--- config.mk ---
export PLATFORM = ihp-sg13g2
export DESIGN_NAME = rr_grant_scheduler
export DESIGN_NICKNAME = d
export VERILOG_FILES = /design/src/rtl/rr_grant_scheduler.sv
export SDC_FILE = /design/constraint.sdc
export NUM_CORES = 1
export LEC_CHECK = 0
export BUFFER_PORTS_ARGS = -buffer_cell sg13g2_buf_2
export CAP_MARGIN = 10
export CORE_AREA = 24 24 87 90
export CTS_CLUSTER_DIAMETER = 60
export DETAILED_ROUTE_END_ITERATION = 8
export DIE_AREA = 0 0 111 114
export MAX_ROUTING_LAYER = Metal4
export PLACE_DENSITY = 0.63
export SLEW_MARGIN = 5
export SYNTH_ARGS = -nofsm -noshare
export SYNTH_HDL_FRONTEND = slang
export SYNTH_SLANG_ARGS = --single-unit
--- constraint.sdc ---
create_clock -name clk -period 1.2 [get_ports clk]
set_input_delay 0.06 -clock clk [delete_from_list [all_inputs] [get_ports clk]]
set_output_delay 0.06 -clock clk [all_outputs]
set_load 0.05 [all_outputs]
--- src/rtl/rr_grant_scheduler.sv ---
`default_nettype none
// ============================================================================
// Module      : rr_grant_scheduler
// Description : Round-robin owner scheduler for one shared resource; the grant
//               is held until done or until the hold limit forces a release.
// Revision    : 1.0 - initial release
// ============================================================================
module rr_grant_scheduler #(
    parameter int BITS     = 2,
    parameter int MAX_HOLD = 16
) (
    input  logic                   clk,
    input  logic                   rst,
    input  logic [(1<<BITS)-1:0]   req,
    input  logic                   done,
    output logic [(1<<BITS)-1:0]   gnt,
    output logic [BITS-1:0]        gnt_idx,
    output logic                   gnt_valid,
    output logic                   timeout
);

    localparam int c_N_REQ = 1 << BITS;
    localparam int c_CNT_W = (MAX_HOLD > 0) ? $clog2(MAX_HOLD + 1) : 1;
    localparam logic [c_CNT_W-1:0] c_HOLD_LAST = (MAX_HOLD > 0) ? c_CNT_W'(MAX_HOLD - 1) : '0;
    localparam logic [c_CNT_W-1:0] c_CNT_MAX   = '1;

    localparam logic [0:0] c_IDLE = 1'b0;
    localparam logic [0:0] c_BUSY = 1'b1;

    generate
        if (BITS < 1) begin : g_bits_check
            $error("rr_grant_scheduler: BITS must be at least 1");
        end
    endgenerate

    logic [0:0]         r_state;
    logic [BITS-1:0]    r_ptr;
    logic [c_CNT_W-1:0] r_hold_cnt;
    logic [c_N_REQ-1:0] r_gnt;
    logic [BITS-1:0]    r_gnt_idx;
    logic               r_timeout;

    logic [BITS-1:0]    w_win_idx;
    logic               w_expire;

    // Scan from the highest offset down so the request closest to ptr wins.
    function automatic logic [BITS-1:0] f_pick(input logic [c_N_REQ-1:0] r,
                                               input logic [BITS-1:0]    p);
        logic [BITS-1:0] cand;
        logic [BITS-1:0] win;
        win = p;
        for (int i = c_N_REQ - 1; i >= 0; i--) begin
            cand = p + BITS'(i);
            if (r[cand]) begin
                win = cand;
            end
        end
        return win;
    endfunction

    always_comb begin
        w_win_idx = f_pick(req, r_ptr);
        w_expire  = (MAX_HOLD > 0) && (r_hold_cnt == c_HOLD_LAST);
    end

    always_ff @(posedge clk) begin
        if (rst) begin
            r_state    <= c_IDLE;
            r_ptr      <= '0;
            r_hold_cnt <= '0;
            r_gnt      <= '0;
            r_gnt_idx  <= '0;
            r_timeout  <= 1'b0;
        end else begin
            r_timeout <= 1'b0;
            case (r_state)
                c_IDLE: begin
                    if (|req) begin
                        r_state    <= c_BUSY;
                        r_gnt_idx  <= w_win_idx;
                        r_gnt      <= c_N_REQ'(1) << w_win_idx;
                        r_hold_cnt <= '0;
                    end
                end
                c_BUSY: begin
                    if (r_hold_cnt != c_CNT_MAX) begin
                        r_hold_cnt <= r_hold_cnt + c_CNT_W'(1);
                    end
                    // done wins over a coincident expiry, so no timeout pulse then.
                    if (done || w_expire) begin
                        r_state   <= c_IDLE;
                        r_gnt     <= '0;
                        r_ptr     <= r_gnt_idx + BITS'(1);
                        r_timeout <= !done;
                    end
                end
                default: begin
                    r_state <= c_IDLE;
                end
            endcase
        end
    end

    assign gnt       = r_gnt;
    assign gnt_idx   = r_gnt_idx;
    assign gnt_valid = (r_state == c_BUSY);
    assign timeout   = r_timeout;

endmodule
`default_nettype wire
==> results of run 1 <==
-- metal layers --
| layer | vias to the layer above | global-route usage [%] | share of wire, % |
|---|---|---|---|
| Metal1 | 465 | - | - |
| Metal2 | 369 | 9.49 | 52 |
| Metal3 | 28 | 6.45 | 46 |
| Metal4 | 0 | 0 | 2.5 |
| Metal5 | - | - | 0 |
-- what timing repair did --
| action | 4_1_cts | 5_1_grt |
|---|---|---|
| hold buffers | 1 | 1 |
| endpoints found under the setup margin | 0 | 0 |
| endpoints found under the hold margin | 1 | 1 |
| gates resized for setup | 0 | 0 |
| setup buffers | 0 | 0 |
-- worst register-to-register path, stage by stage (launching register included) --
cell,delay (ns)
sg13g2_dfrbpq_1,0.21
sg13g2_buf_1,0.13
sg13g2_a22oi_1,0.23
sg13g2_buf_1,0.16
sg13g2_nand3_1,0.09
sg13g2_o21ai_1,0.05
-- placed cells by master, fill, tap and decap left out, drive strengths merged, types with 3 or more instances in the layout --
cell / netlist / layout
a21o: 4 / 4
a21oi: 10 / 10
a22oi: 3 / 3
buf: 6 / 26
dfrbpq: 15 / 15
inv: 6 / 7
nand2: 8 / 8
nand3: 6 / 6
nor2: 16 / 16
nor2b: 6 / 6
nor3: 5 / 5
nor4: 3 / 3
o21ai: 15 / 15
tiehi: 1 / 15
-- cell families (layout without fill, tap and decap cells) --
group           Yosys count  after routing
flops                    15             15
mux                       1              1
xor+xnor                  1              1
buf+inv                  12             35
simple gates             49             49
compound gates           34             34
other cells               1             15
-- metrics by stage --
step	std cells	power (mW)	hold WS [ns]	instance area, µm²	utilization [%]
finish	150	1.05	0.193	1950	51.4
global route	150	1.10	0.206	1950	51.4
CTS	149	1.05	0.00620	1940	51.0
detailed placement	142	0.858	0.200	1870	49.2
global placement	142	0.856	0.200	1870	49.2
floorplan	127	0.827	0.121	1790	-
-- power by group through the flow --
stage                     logic, mW  registers [mW]  clock network [mW]
after floorplan              0.0811           0.746                   0
after global placement        0.132           0.724                   0
after detailed placement      0.133           0.725                   0
after CTS                     0.135           0.715               0.205
after global routing          0.154           0.717               0.226
final                         0.137           0.715               0.196
-- path summary, 6_finish.rpt --
path	from	to	slack (ns)
min reg2reg	gnt[2]	gnt[2]	0.29
min	req[2]	gnt[3]	0.19
max reg2reg	gnt_valid	gnt[3]	0.19
max	gnt_valid	gnt[3]	0.19
-- registers in the layout, indices dropped and copies added (netlist names) --
name,cells
timeout,1
r_ptr,2
gnt_valid,1
gnt,4
r_hold_cnt,5
gnt_idx,2
-- final cells by class --
cell class | instances | area [µm²] | share of cell area (%)
clock inverter | 1 | 5.44 | 0.279
multi-input combinational | 85 | 816 | 41.8
tie | 15 | 109 | 5.57
inverter | 6 | 32.7 | 1.67
timing repair buffer | 23 | 210 | 10.8
clock buffer | 5 | 45.4 | 2.32
sequential | 15 | 735 | 37.6
==> out/summary.log, run 1 <==
qor: outcome.run_status finished clean
qor: min_path.hold_class input port to register
qor: power_and_ir_drop.power_frac_clock 18.7%
qor: setup_path.worst-endpoint-arrival 1.06 ns
qor: place.dp.final_hpwl 2430 µm
qor: min_path.min_delay_path_depth 4
qor: drt.drt_pre_antenna_iters 4
qor: clocking.clock_tree_from_tritoncts done
qor: sta.rsz0062_at_grt false
qor: sta.max_slew_vio_count 0
qor: setup_path.worst_r2r_path_depth 5
qor: clocking.cts.htree.levels 2
qor: yosys.synth_warnings 1
qor: die.floorplan.core_area 3800 µm²
qor: yosys.synth_flop_cell sg13g2_dfrbpq_1
qor: yosys.synth_top_area_cell sg13g2_dfrbpq_1
qor: final_layout.post_route_cells_drive_above_1_share 16.7%
qor: sta.finalCritPeriodShare 83.9%
qor: die.std_cell_rows 16
qor: setup_path.worst_ep_required_time 1.25 ns
qor: setup_path.critPathSlowestCell sg13g2_a22oi_1
qor: power_and_ir_drop.switching_power_of_the_nets 214 µW
qor: place.place_worst_setup_slack 0.222 ns
qor: clocking.tritoncts_num_sinks 15
qor: yosys.synth.top_cells.by_count sg13g2_dfrbpq_1, sg13g2_o21ai_1, sg13g2_nor2_1
qor: die.boundaryPins 15
qor: yosys.synthCells 113
qor: sta.setup_violating_endpoint_count_in_the_final_report 0
qor: setup_path.crit_family buffers and inverters
qor: sta.fin_setup_tns 0 ns
qor: setup_path.start_kind register
qor: yosys.yosys.area_share.simple 26.3%
qor: power_and_ir_drop.ir_worst_vdd 3.03 mV
qor: clocking.clock_path_buffers 2
qor: clocking.latest_clock_arrival_within_the_worst_skew_pair 0.19 ns
qor: yosys.synth_seq_area_share 43.4%
qor: setup_path.timing.setup.critical_path_class register to register
qor: drt.detailroute.wirelength.metal3 1410 µm
qor: setup_path.worstPathMaxFanout 6
qor: setup_path.worst_path_most_repeated_cell sg13g2_buf_1
qor: sta.hold_viol_final 0
qor: setup_path.kind_of_end_point_of_the_critical_path register
qor: setup_path.worstPathCellList buf_1, a22oi_1, buf_1, nand3_1, o21ai_1
qor: die.tapcell.inserted 0
qor: sta.fanout_violations 0
qor: power_and_ir_drop.power.internal 834 µW
qor: power_and_ir_drop.power_switching_share 20.4%
qor: sta.timing.final.crit_period 1.01 ns
qor: flow_run.maxCapViolCount 0
qor: yosys.synth.distinct_cells 28
qor: drt.finalWirelength 3070 µm
qor: power_and_ir_drop.power.density 536 nW/µm²
qor: clocking.cts-root-buf sg13g2_buf_2
qor: power_and_ir_drop.pwr-share-comb 13.1%
qor: drt.ant_nets 0
qor: drt.viasPerCell 5.75
qor: global_routing.first_global_vias 885
qor: global_routing.largest_net_degree_at_the_start_of_global_routing 9
qor: yosys.synth_xor_area_share 0.858%
qor: sta.worst_slew_margin_rel 90.1%
qor: clocking.numCtsBuffers 5
qor: yosys.largest_family_of_logic_cells_by_synthesized_area simple AND/OR/NAND/NOR gates
qor: global_routing.gr-total-overflow 0
qor: die.die_ar 12,700 µm²
qor: global_routing.globalRouteTotalUtil 5.43%
qor: yosys.mean_area_per_synthesized_cell 15.0 µm²
qor: yosys.synth.top_cell.area_share 43.4%
qor: sta.postLayoutSetupSlackWorst 0.193 ns
qor: drt.drt-initial-drc-count 49
qor: yosys.synth_compound_area_share 20.0%
qor: yosys.synth.ff_latch_count 15
qor: die.die_h 114 µm
qor: final_layout.final_nets 158
qor: global_routing.grt_first_pass_wirelength 5280 µm
qor: drt.dr_total_vias 862
qor: drt.drc 0
qor: die.initial_util 44.5%
qor: final_layout.fill_cell_instance_count_of_the_final_layout 237
qor: yosys.synth_top_cells_by_area sg13g2_dfrbpq_1, sg13g2_o21ai_1, sg13g2_nor2_1, sg13g2_a21oi_1, sg13g2_buf_8
qor: place.place_congestion 0.589
qor: drt.routedLengthmetal2 1590 µm
qor: power_and_ir_drop.power.share.sequential 68.2%
qor: sta.maximum_frequency_from_static_timing_analysis 993 MHz
qor: place.io_buffer_count 14
qor: yosys.synth.mux.area_fraction 1.07%
qor: global_routing.number_of_antenna_violations_at_the_first_check_in_global_routing 0
qor: setup_path.wp_depth 5
qor: die.die_w 111 µm
qor: final_layout.antenna-diode-count 0
qor: sta.tightest_slew 0.247 ns
qor: setup_path.worst_path_largest_cell_delay 0.23 ns
qor: sta.finalClockSkew 0.00557 ns
qor: drt.wl_metal4 77 µm
qor: setup_path.crit_buf_inv 2
qor: final_layout.area_growth 15.4%
qor: yosys.post_synth_instance_area 1690 µm²
qor: power_and_ir_drop.power_leakage 121 nW
qor: clocking.worst_setup_hold_path_clk_slew 0.05 ns
qor: drt.detail_route.wl_per_cell 20.5 µm
(Power assumes the default switching activity.)
==> run 2, diff against run 1 <==
==> constraint.sdc (replaced) <==
create_clock -name clk -period 1 [get_ports clk]
set_input_delay 0.05 -clock clk [delete_from_list [all_inputs] [get_ports clk]]
set_output_delay 0.05 -clock clk [all_outputs]
set_load 0.05 [all_outputs]
==> run 2 against run 1 <==
  * Clock skew is essentially flat
  * Register-to-register slack worse by 0.14 ns
  * Setup slack got worse by 0.14 ns
  * Global-route usage is essentially flat
  * Clock-buffer cell count increased by 2
  * Cell area rose by 4.1%
  * Routed wire length grew 0.68%
  * Sequential power rose by 20%
  * Combinational power up 28%
  * Critical endpoint is now r_hold_cnt[2]
==> out/summary.log, run 2 (synthesized netlist as in run 1, its figures left out) <==
qor: outcome.run_status finished clean
qor: setup_path.worst_r2r_path_depth 5 [unchanged]
qor: sta.setup_violating_endpoint_count_in_the_final_report 0 [unchanged]
qor: setup_path.worst_path_largest_cell_delay 0.21 ns [-0.02 ns]
qor: setup_path.beginning_of_the_worst_register_to_register_path r_hold_cnt[2]
qor: sta.finalClockSkew 0.00596 ns [+0.000393 ns]
qor: sta.fin_setup_tns 0 ns [unchanged]
qor: drt.finalWirelength 3100 µm [+0.68%]
qor: die.std_cell_rows 16 [unchanged]
qor: sta.finalCritPeriodShare 95.0% [+11 points]
qor: drt.drt-initial-drc-count 95 [+94%]
qor: final_layout.max_ffs_per_register 5 [unchanged]
qor: drt.drc 0 [unchanged]
qor: min_path.hold_class input port to register
qor: sta.rsz0062_at_grt false
qor: power_and_ir_drop.power.density 638 nW/µm² [+19%]
qor: global_routing.number_of_antenna_violations_at_the_first_check_in_global_routing 0 [unchanged]
qor: drt.detail_route.wl_per_cell 19.3 µm [-5.6%]
qor: clocking.worst_setup_hold_path_clk_slew 0.05 ns [about the same]
qor: final_layout.ff_latch_area 740 µm² [+0.74%]
qor: global_routing.first_global_vias 918 [+3.7%]
qor: drt.dr_total_vias 902 [+4.6%]
qor: sta.max_slew_vio_count 0 [unchanged]
qor: setup_path.worstPathCellList and4_2, and2_1, a221oi_1, mux2_1, nor2_2
qor: die.tapcell.inserted 0 [unchanged]
qor: setup_path.kind_of_end_point_of_the_critical_path register
qor: power_and_ir_drop.report.power.total 1.30 mW [+24%]
qor: sta.worst_slew_margin_rel 91.3% [+1.1 points]
qor: drt.drt_pre_antenna_iters 4 [unchanged]
qor: place.place_congestion 0.587 [-0.27%]
qor: setup_path.worst_ep_required_time 1.07 ns [-0.18 ns]
qor: final_layout.post_route_cells_drive_above_1_share 18.1% [+1.5 points]
qor: drt.routedLengthmetal2 1660 µm [+4.0%]
qor: die.initial_util 44.5% [unchanged]
qor: die.die_w 111 µm [unchanged]
qor: global_routing.globalRouteTotalUtil 5.46% [+0.023 points]
qor: setup_path.critical_path.endpoint r_hold_cnt[2]
qor: clocking.clock_tree_from_tritoncts done
qor: drt.ant_nets 0 [unchanged]
qor: clocking.cts-root-buf sg13g2_buf_2
qor: final_layout.most-common-layout-cells sg13g2_buf_2, sg13g2_buf_1, sg13g2_o21ai_1, sg13g2_tiehi, sg13g2_nor2_1
qor: die.floorplan.core_area 3800 µm² [unchanged]
qor: sta.tightest_slew 0.219 ns [-0.0281 ns]
qor: clocking.clock_path_buffers 2 [unchanged]
qor: place.io_buffer_count 14 [unchanged]
qor: global_routing.largest_net_degree_at_the_start_of_global_routing 9 [unchanged]
qor: die.die_h 114 µm [unchanged]
qor: setup_path.timing.setup.critical_path_class register to register
qor: sta.maximum_frequency_from_static_timing_analysis 1050 MHz [+6.0%]
qor: clocking.tritoncts_num_sinks 15 [unchanged]
qor: flow_run.maxCapViolCount 0 [unchanged]
qor: clocking.numCtsBuffers 5 [unchanged]
qor: power_and_ir_drop.ir_worst_vdd 3.57 mV [+18%]
qor: setup_path.ff2ff_setup_slack 0.05 ns [-0.14 ns]
qor: setup_path.regToRegEndpoint r_hold_cnt[2]
qor: global_routing.grt_first_pass_wirelength 5340 µm [+1.1%]
qor: setup_path.start_kind register
qor: die.die_ar 12,700 µm² [unchanged]
qor: drt.viasPerCell 5.64 [-1.9%]
qor: setup_path.cp-startpoint r_hold_cnt[2]
qor: die.boundaryPins 15 [unchanged]
qor: setup_path.worst-endpoint-arrival 1.02 ns [-0.04 ns]
qor: drt.wl_metal4 69 µm [-10%]
qor: drt.detailroute.wirelength.metal3 1370 µm [-2.6%]
qor: sta.timing.final.crit_period 0.950 ns [-0.0567 ns]
qor: final_layout.fill_cell_instance_count_of_the_final_layout 231 [-2.5%]
qor: final_layout.multi_input_area 816 µm² [unchanged]
qor: final_layout.area_growth 20.1%
qor: power_and_ir_drop.power_leakage 116 nW [-3.8%]
qor: setup_path.critPathSlowestCell sg13g2_and4_2
qor: setup_path.worstPathMaxFanout 5 [-1]
qor: final_layout.antenna-diode-count 0 [unchanged]
qor: final_layout.most_flop_heavy_register r_hold_cnt
qor: global_routing.gr-total-overflow 0 [unchanged]
qor: sta.fanout_violations 0 [unchanged]
qor: sta.hold_viol_final 0 [unchanged]
qor: final_layout.final_nets 166 [+5.1%]
qor: clocking.latest_clock_arrival_within_the_worst_skew_pair 0.19 ns [about the same]
qor: sta.timing.hold.ws 0.207 ns [+0.0144 ns]
qor: clocking.cts.htree.levels 2 [unchanged]
qor: final_layout.final_common_cell sg13g2_buf_2
qor: place.dp.final_hpwl 2510 µm [+3.4%]
-- run 2: through the flow --
stage               cells  area [µm²]  utilization (%)  setup slack (ns)
detailed placement    148        1920             50.4            0.0601
finish                160        2030             53.5            0.0496
floorplan             127        1800                -            0.0110
global placement      148        1920             50.4            0.0976
global route          160        2030             53.5           0.00931
CTS                   157        2000             52.5            0.0401
-- run 2: worst min-delay path by stage --
stage	slack (ns)	cells past startpoint	from	to
2_1_floorplan	0.11	1	done	timeout
3_3_place_gp	0.18	2	done	timeout
3_5_place_dp	0.19	2	done	timeout
4_1_cts	0.005	2	rst	r_hold_cnt[3]
5_1_grt	0.21	4	req[3]	gnt_valid
6_report	0.21	4	req[3]	r_hold_cnt[3]
-- run 2: layout make-up --
type                    count  share of cell area (%)
clock buffers               7                    2.94
multi-input cells          85                    40.1
clock inverters             1                   0.268
inverters                   6                    1.61
repair buffers             31                    13.3
flip-flops and latches     15                    36.4
tie cells                  15                    5.35
-- run 2: power breakdown --
group / switching (mW) / total, mW / internal, mW
logic: 0.113 / 0.176 / 0.0637
clock network: 0.141 / 0.265 / 0.124
registers: 0.0143 / 0.857 / 0.842
-- run 2: metal layers --
metal   GRT usage [%]  vias up  share of wire, %
Metal4              0        0               2.2
Metal2           9.83      404                53
Metal3           6.25       16                44
Metal1              -      482                 -
Metal5              -        -                 0
-- run 2: worst max-delay path: cells and delay by family, from the launching register on --
| kind | cells | cell delay (ns) |
|---|---|---|
| compound gates | 1 | 0.11 |
| flops | 1 | 0.20 |
| mux | 1 | 0.16 |
| simple gates | 3 | 0.36 |
-- run 2: what timing repair did --
item,CTS,global route
endpoints found under the hold margin,1,1
setup endpoints to repair,0,5
hold buffers,1,1
setup buffers,0,2
gates resized for setup,0,3
==> run 3, diff against run 2 <==
--- a/config.mk
+++ b/config.mk
@@ -7,12 +7,15 @@
 export LEC_CHECK = 0
 export BUFFER_PORTS_ARGS = -buffer_cell sg13g2_buf_2
 export CAP_MARGIN = 10
-export CORE_AREA = 24 24 87 90
+export CELL_PAD_IN_SITES_DETAIL_PLACEMENT = 1
+export CELL_PAD_IN_SITES_GLOBAL_PLACEMENT = 1
+export CORE_MARGIN = 24
+export CORE_UTILIZATION = 44
 export CTS_CLUSTER_DIAMETER = 60
+export CTS_CLUSTER_SIZE = 6
 export DETAILED_ROUTE_END_ITERATION = 8
-export DIE_AREA = 0 0 111 114
 export MAX_ROUTING_LAYER = Metal4
-export PLACE_DENSITY = 0.63
+export PLACE_DENSITY = 0.79
 export SLEW_MARGIN = 5
 export SYNTH_ARGS = -nofsm -noshare
 export SYNTH_HDL_FRONTEND = slang
==> run 3 against run 2 <==
  * Routed wire length grew 10%
  * Register-to-register slack is essentially flat
  * Setup slack gained 0.012 ns
  * Clock-buffer cell count is the same
  * First-iteration DRC count shrank 11%
  * Die area shrank 4.3%
  * Final cell count shrank 0.63%
  * Critical path depth is the same
  * Clock skew grew 0.016 ns
  * Sequential share of layout area grew 0.29 points
  * Cell area shrank 0.80%
  * Sequential cell count is the same
==> out/summary.log, run 3 (synthesized netlist as in run 1, its figures left out) <==
qor: power_and_ir_drop.report.power.total 1.30 mW [+0.41%]
qor: place.dp.final_hpwl 2670 µm [+6.4%]
qor: power_and_ir_drop.power.density 646 nW/µm² [+1.2%]
qor: final_layout.final_nets 165 [-0.60%]
qor: final_layout.area_growth 19.2%
qor: global_routing.number_of_antenna_violations_at_the_first_check_in_global_routing 0 [unchanged]
qor: global_routing.first_global_vias 962 [+4.8%]
qor: final_layout.final_common_cell sg13g2_buf_2
qor: global_routing.grt_first_pass_wirelength 5760 µm [+8.0%]
qor: setup_path.kind_of_end_point_of_the_critical_path register
qor: final_layout.fill_cell_instance_count_of_the_final_layout 275 [+19%]
qor: die.die_ar 12,100 µm² [-4.3%]
qor: power_and_ir_drop.power_leakage 81.2 nW [-30%]
qor: die.std_cell_rows 15 [-1]
qor: setup_path.ff2ff_setup_slack 0.06 ns [about the same]
qor: die.tapcell.inserted 0 [unchanged]
qor: die.floorplan.core_area 3510 µm² [-7.7%]
qor: final_layout.multi_input_area 816 µm² [unchanged]
qor: drt.drt_pre_antenna_iters 4 [unchanged]
qor: sta.setup_violating_endpoint_count_in_the_final_report 0 [unchanged]
qor: setup_path.critPathSlowestCell sg13g2_and4_2
qor: place.detailed_place.area 1910 µm² [-0.38%]
qor: die.boundaryPins 15 [unchanged]
qor: final_layout.postLayoutCoreUtil 57.5% [+4.0 points]
qor: final_layout.ff_latch_area 740 µm² [unchanged]
qor: setup_path.worst-endpoint-arrival 1.00 ns [-0.02 ns]
qor: die.die_h 110 µm [-3.5%]
qor: drt.finalWirelength 3410 µm [+10%]
qor: final_layout.max_ffs_per_register 5 [unchanged]
qor: final_layout.antenna-diode-count 0 [unchanged]
qor: clocking.worst_setup_hold_path_clk_slew 0.07 ns [+0.02 ns]
qor: final_layout.most-common-layout-cells sg13g2_buf_2, sg13g2_buf_1, sg13g2_o21ai_1, sg13g2_tiehi, sg13g2_nor2_1
qor: min_path.hold_class input port to register
qor: setup_path.worstPathCellList and4_2, and2_1, a221oi_1, mux2_1, nor2_2
qor: power_and_ir_drop.ir_worst_vdd 4.06 mV [+13%]
qor: sta.maximum_frequency_from_static_timing_analysis 1070 MHz [+1.3%]
qor: sta.fanout_violations 0 [unchanged]
qor: die.die_w 110 µm [-0.88%]
qor: clocking.cts-root-buf sg13g2_buf_2
qor: die.initial_util 48.2% [+3.7 points]
qor: place.place_worst_setup_slack 0.0167 ns [-0.0434 ns]
qor: global_routing.gr-total-overflow 0 [unchanged]
qor: drt.ant_nets 0 [unchanged]
qor: setup_path.worst_path_largest_cell_delay 0.22 ns [about the same]
qor: final_layout.most_flop_heavy_register r_hold_cnt
qor: outcome.run_status finished clean
qor: drt.drt-initial-drc-count 85 [-11%]
qor: clocking.clock_tree_from_tritoncts done
qor: final_layout.post_route_cells_drive_above_1_share 18.2% [+0.11 points]
qor: clocking.numCtsBuffers 5 [unchanged]
qor: sta.timing.final.crit_period 0.938 ns [-0.0120 ns]
qor: sta.max_slew_vio_count 0 [unchanged]
qor: global_routing.largest_net_degree_at_the_start_of_global_routing 9 [unchanged]
qor: place.io_buffer_count 14 [unchanged]
qor: sta.hold_viol_final 0 [unchanged]
qor: sta.finalCritPeriodShare 93.8% [-1.2 points]
qor: setup_path.worstPathMaxFanout 5 [unchanged]
qor: clocking.clock_path_buffers 2 [unchanged]
qor: clocking.tritoncts_num_sinks 15 [unchanged]
qor: drt.viasPerCell 5.70 [+1.2%]
qor: sta.worst_slew_margin_rel 93.0% [+1.8 points]
qor: setup_path.worst_ep_required_time 1.06 ns [about the same]
qor: drt.dr_total_vias 907 [+0.55%]
qor: clocking.latest_clock_arrival_within_the_worst_skew_pair 0.20 ns [about the same]
qor: clocking.cts.htree.levels 2 [unchanged]
qor: global_routing.globalRouteTotalUtil 5.90% [+0.44 points]
qor: flow_run.maxCapViolCount 0 [unchanged]
qor: setup_path.timing.setup.critical_path_class register to register
qor: setup_path.start_kind register
qor: sta.postLayoutSetupSlackWorst 0.0616 ns [+0.0120 ns]
qor: final_layout.stdcell_area 2020 µm² [-0.80%]
qor: sta.tightest_slew 0.175 ns [-0.0446 ns]
qor: sta.finalClockSkew 0.0223 ns [+0.0163 ns]
qor: place.place_congestion 0.588 [+0.15%]
qor: drt.detail_route.wl_per_cell 21.4 µm [+11%]
qor: drt.drc 0 [unchanged]
-- run 3: what timing repair did --
item | 4_1_cts | 5_1_grt
gates resized for setup | 0 | 3
hold buffers | 1 | 0
setup buffers | 0 | 3
setup endpoints to repair | 0 | 5
hold endpoints to repair | 1 | 0
-- run 3: cell type report --
type,count,share of cell area (%)
multi-input combinational,85,40.5
sequential,15,36.7
timing repair buffer,30,12.6
tie,15,5.40
clock buffer,7,2.97
inverter,6,1.62
clock inverter,1,0.270
-- run 3: where the power goes --
| part | total [mW] | switching [mW] | internal (mW) |
|---|---|---|---|
| Clock | 0.271 | 0.147 | 0.124 |
| Sequential | 0.857 | 0.0152 | 0.842 |
| Combinational | 0.175 | 0.114 | 0.0611 |
| Total | 1.30 | 0.277 | 1.03 |
-- run 3: path summary, 6_finish.rpt --
path | startpoint | cells past startpoint | end
hold reg to reg | gnt[3] | 2 | gnt[3]
hold / removal | rst | 4 | gnt[0]
setup reg to reg | r_hold_cnt[2] | 5 | r_hold_cnt[2]
setup / recovery | r_hold_cnt[2] | 5 | r_hold_cnt[2]
-- run 3: through the flow --
| stage | instances | hold WS [ns] | setup TNS (ns) |
|---|---|---|---|
| after floorplan | 127 | 0.111 | 0 |
| after global placement | 147 | 0.191 | 0 |
| after detailed placement | 147 | 0.185 | 0 |
| after CTS | 156 | 0.112 | 0 |
| after global routing | 159 | 0.114 | -0.00485 |
| final | 159 | 0.126 | 0 |
-- run 3: routing by layer --
| metal | share of wire, % | wire length, µm | global-route usage [%] |
|---|---|---|---|
| Metal4 | 2.0 | 69 | 0 |
| Metal2 | 52 | 1770 | 10.1 |
| Metal5 | 0 | 0 | - |
| Metal3 | 46 | 1560 | 7.19 |
-- run 3: critical path: cells and delay by family, from the launching register on --
| kind | cells | cell delay (ns) |
|---|---|---|
| compound gates | 1 | 0.09 |
| flops | 1 | 0.20 |
| mux | 1 | 0.15 |
| simple gates | 3 | 0.39 |
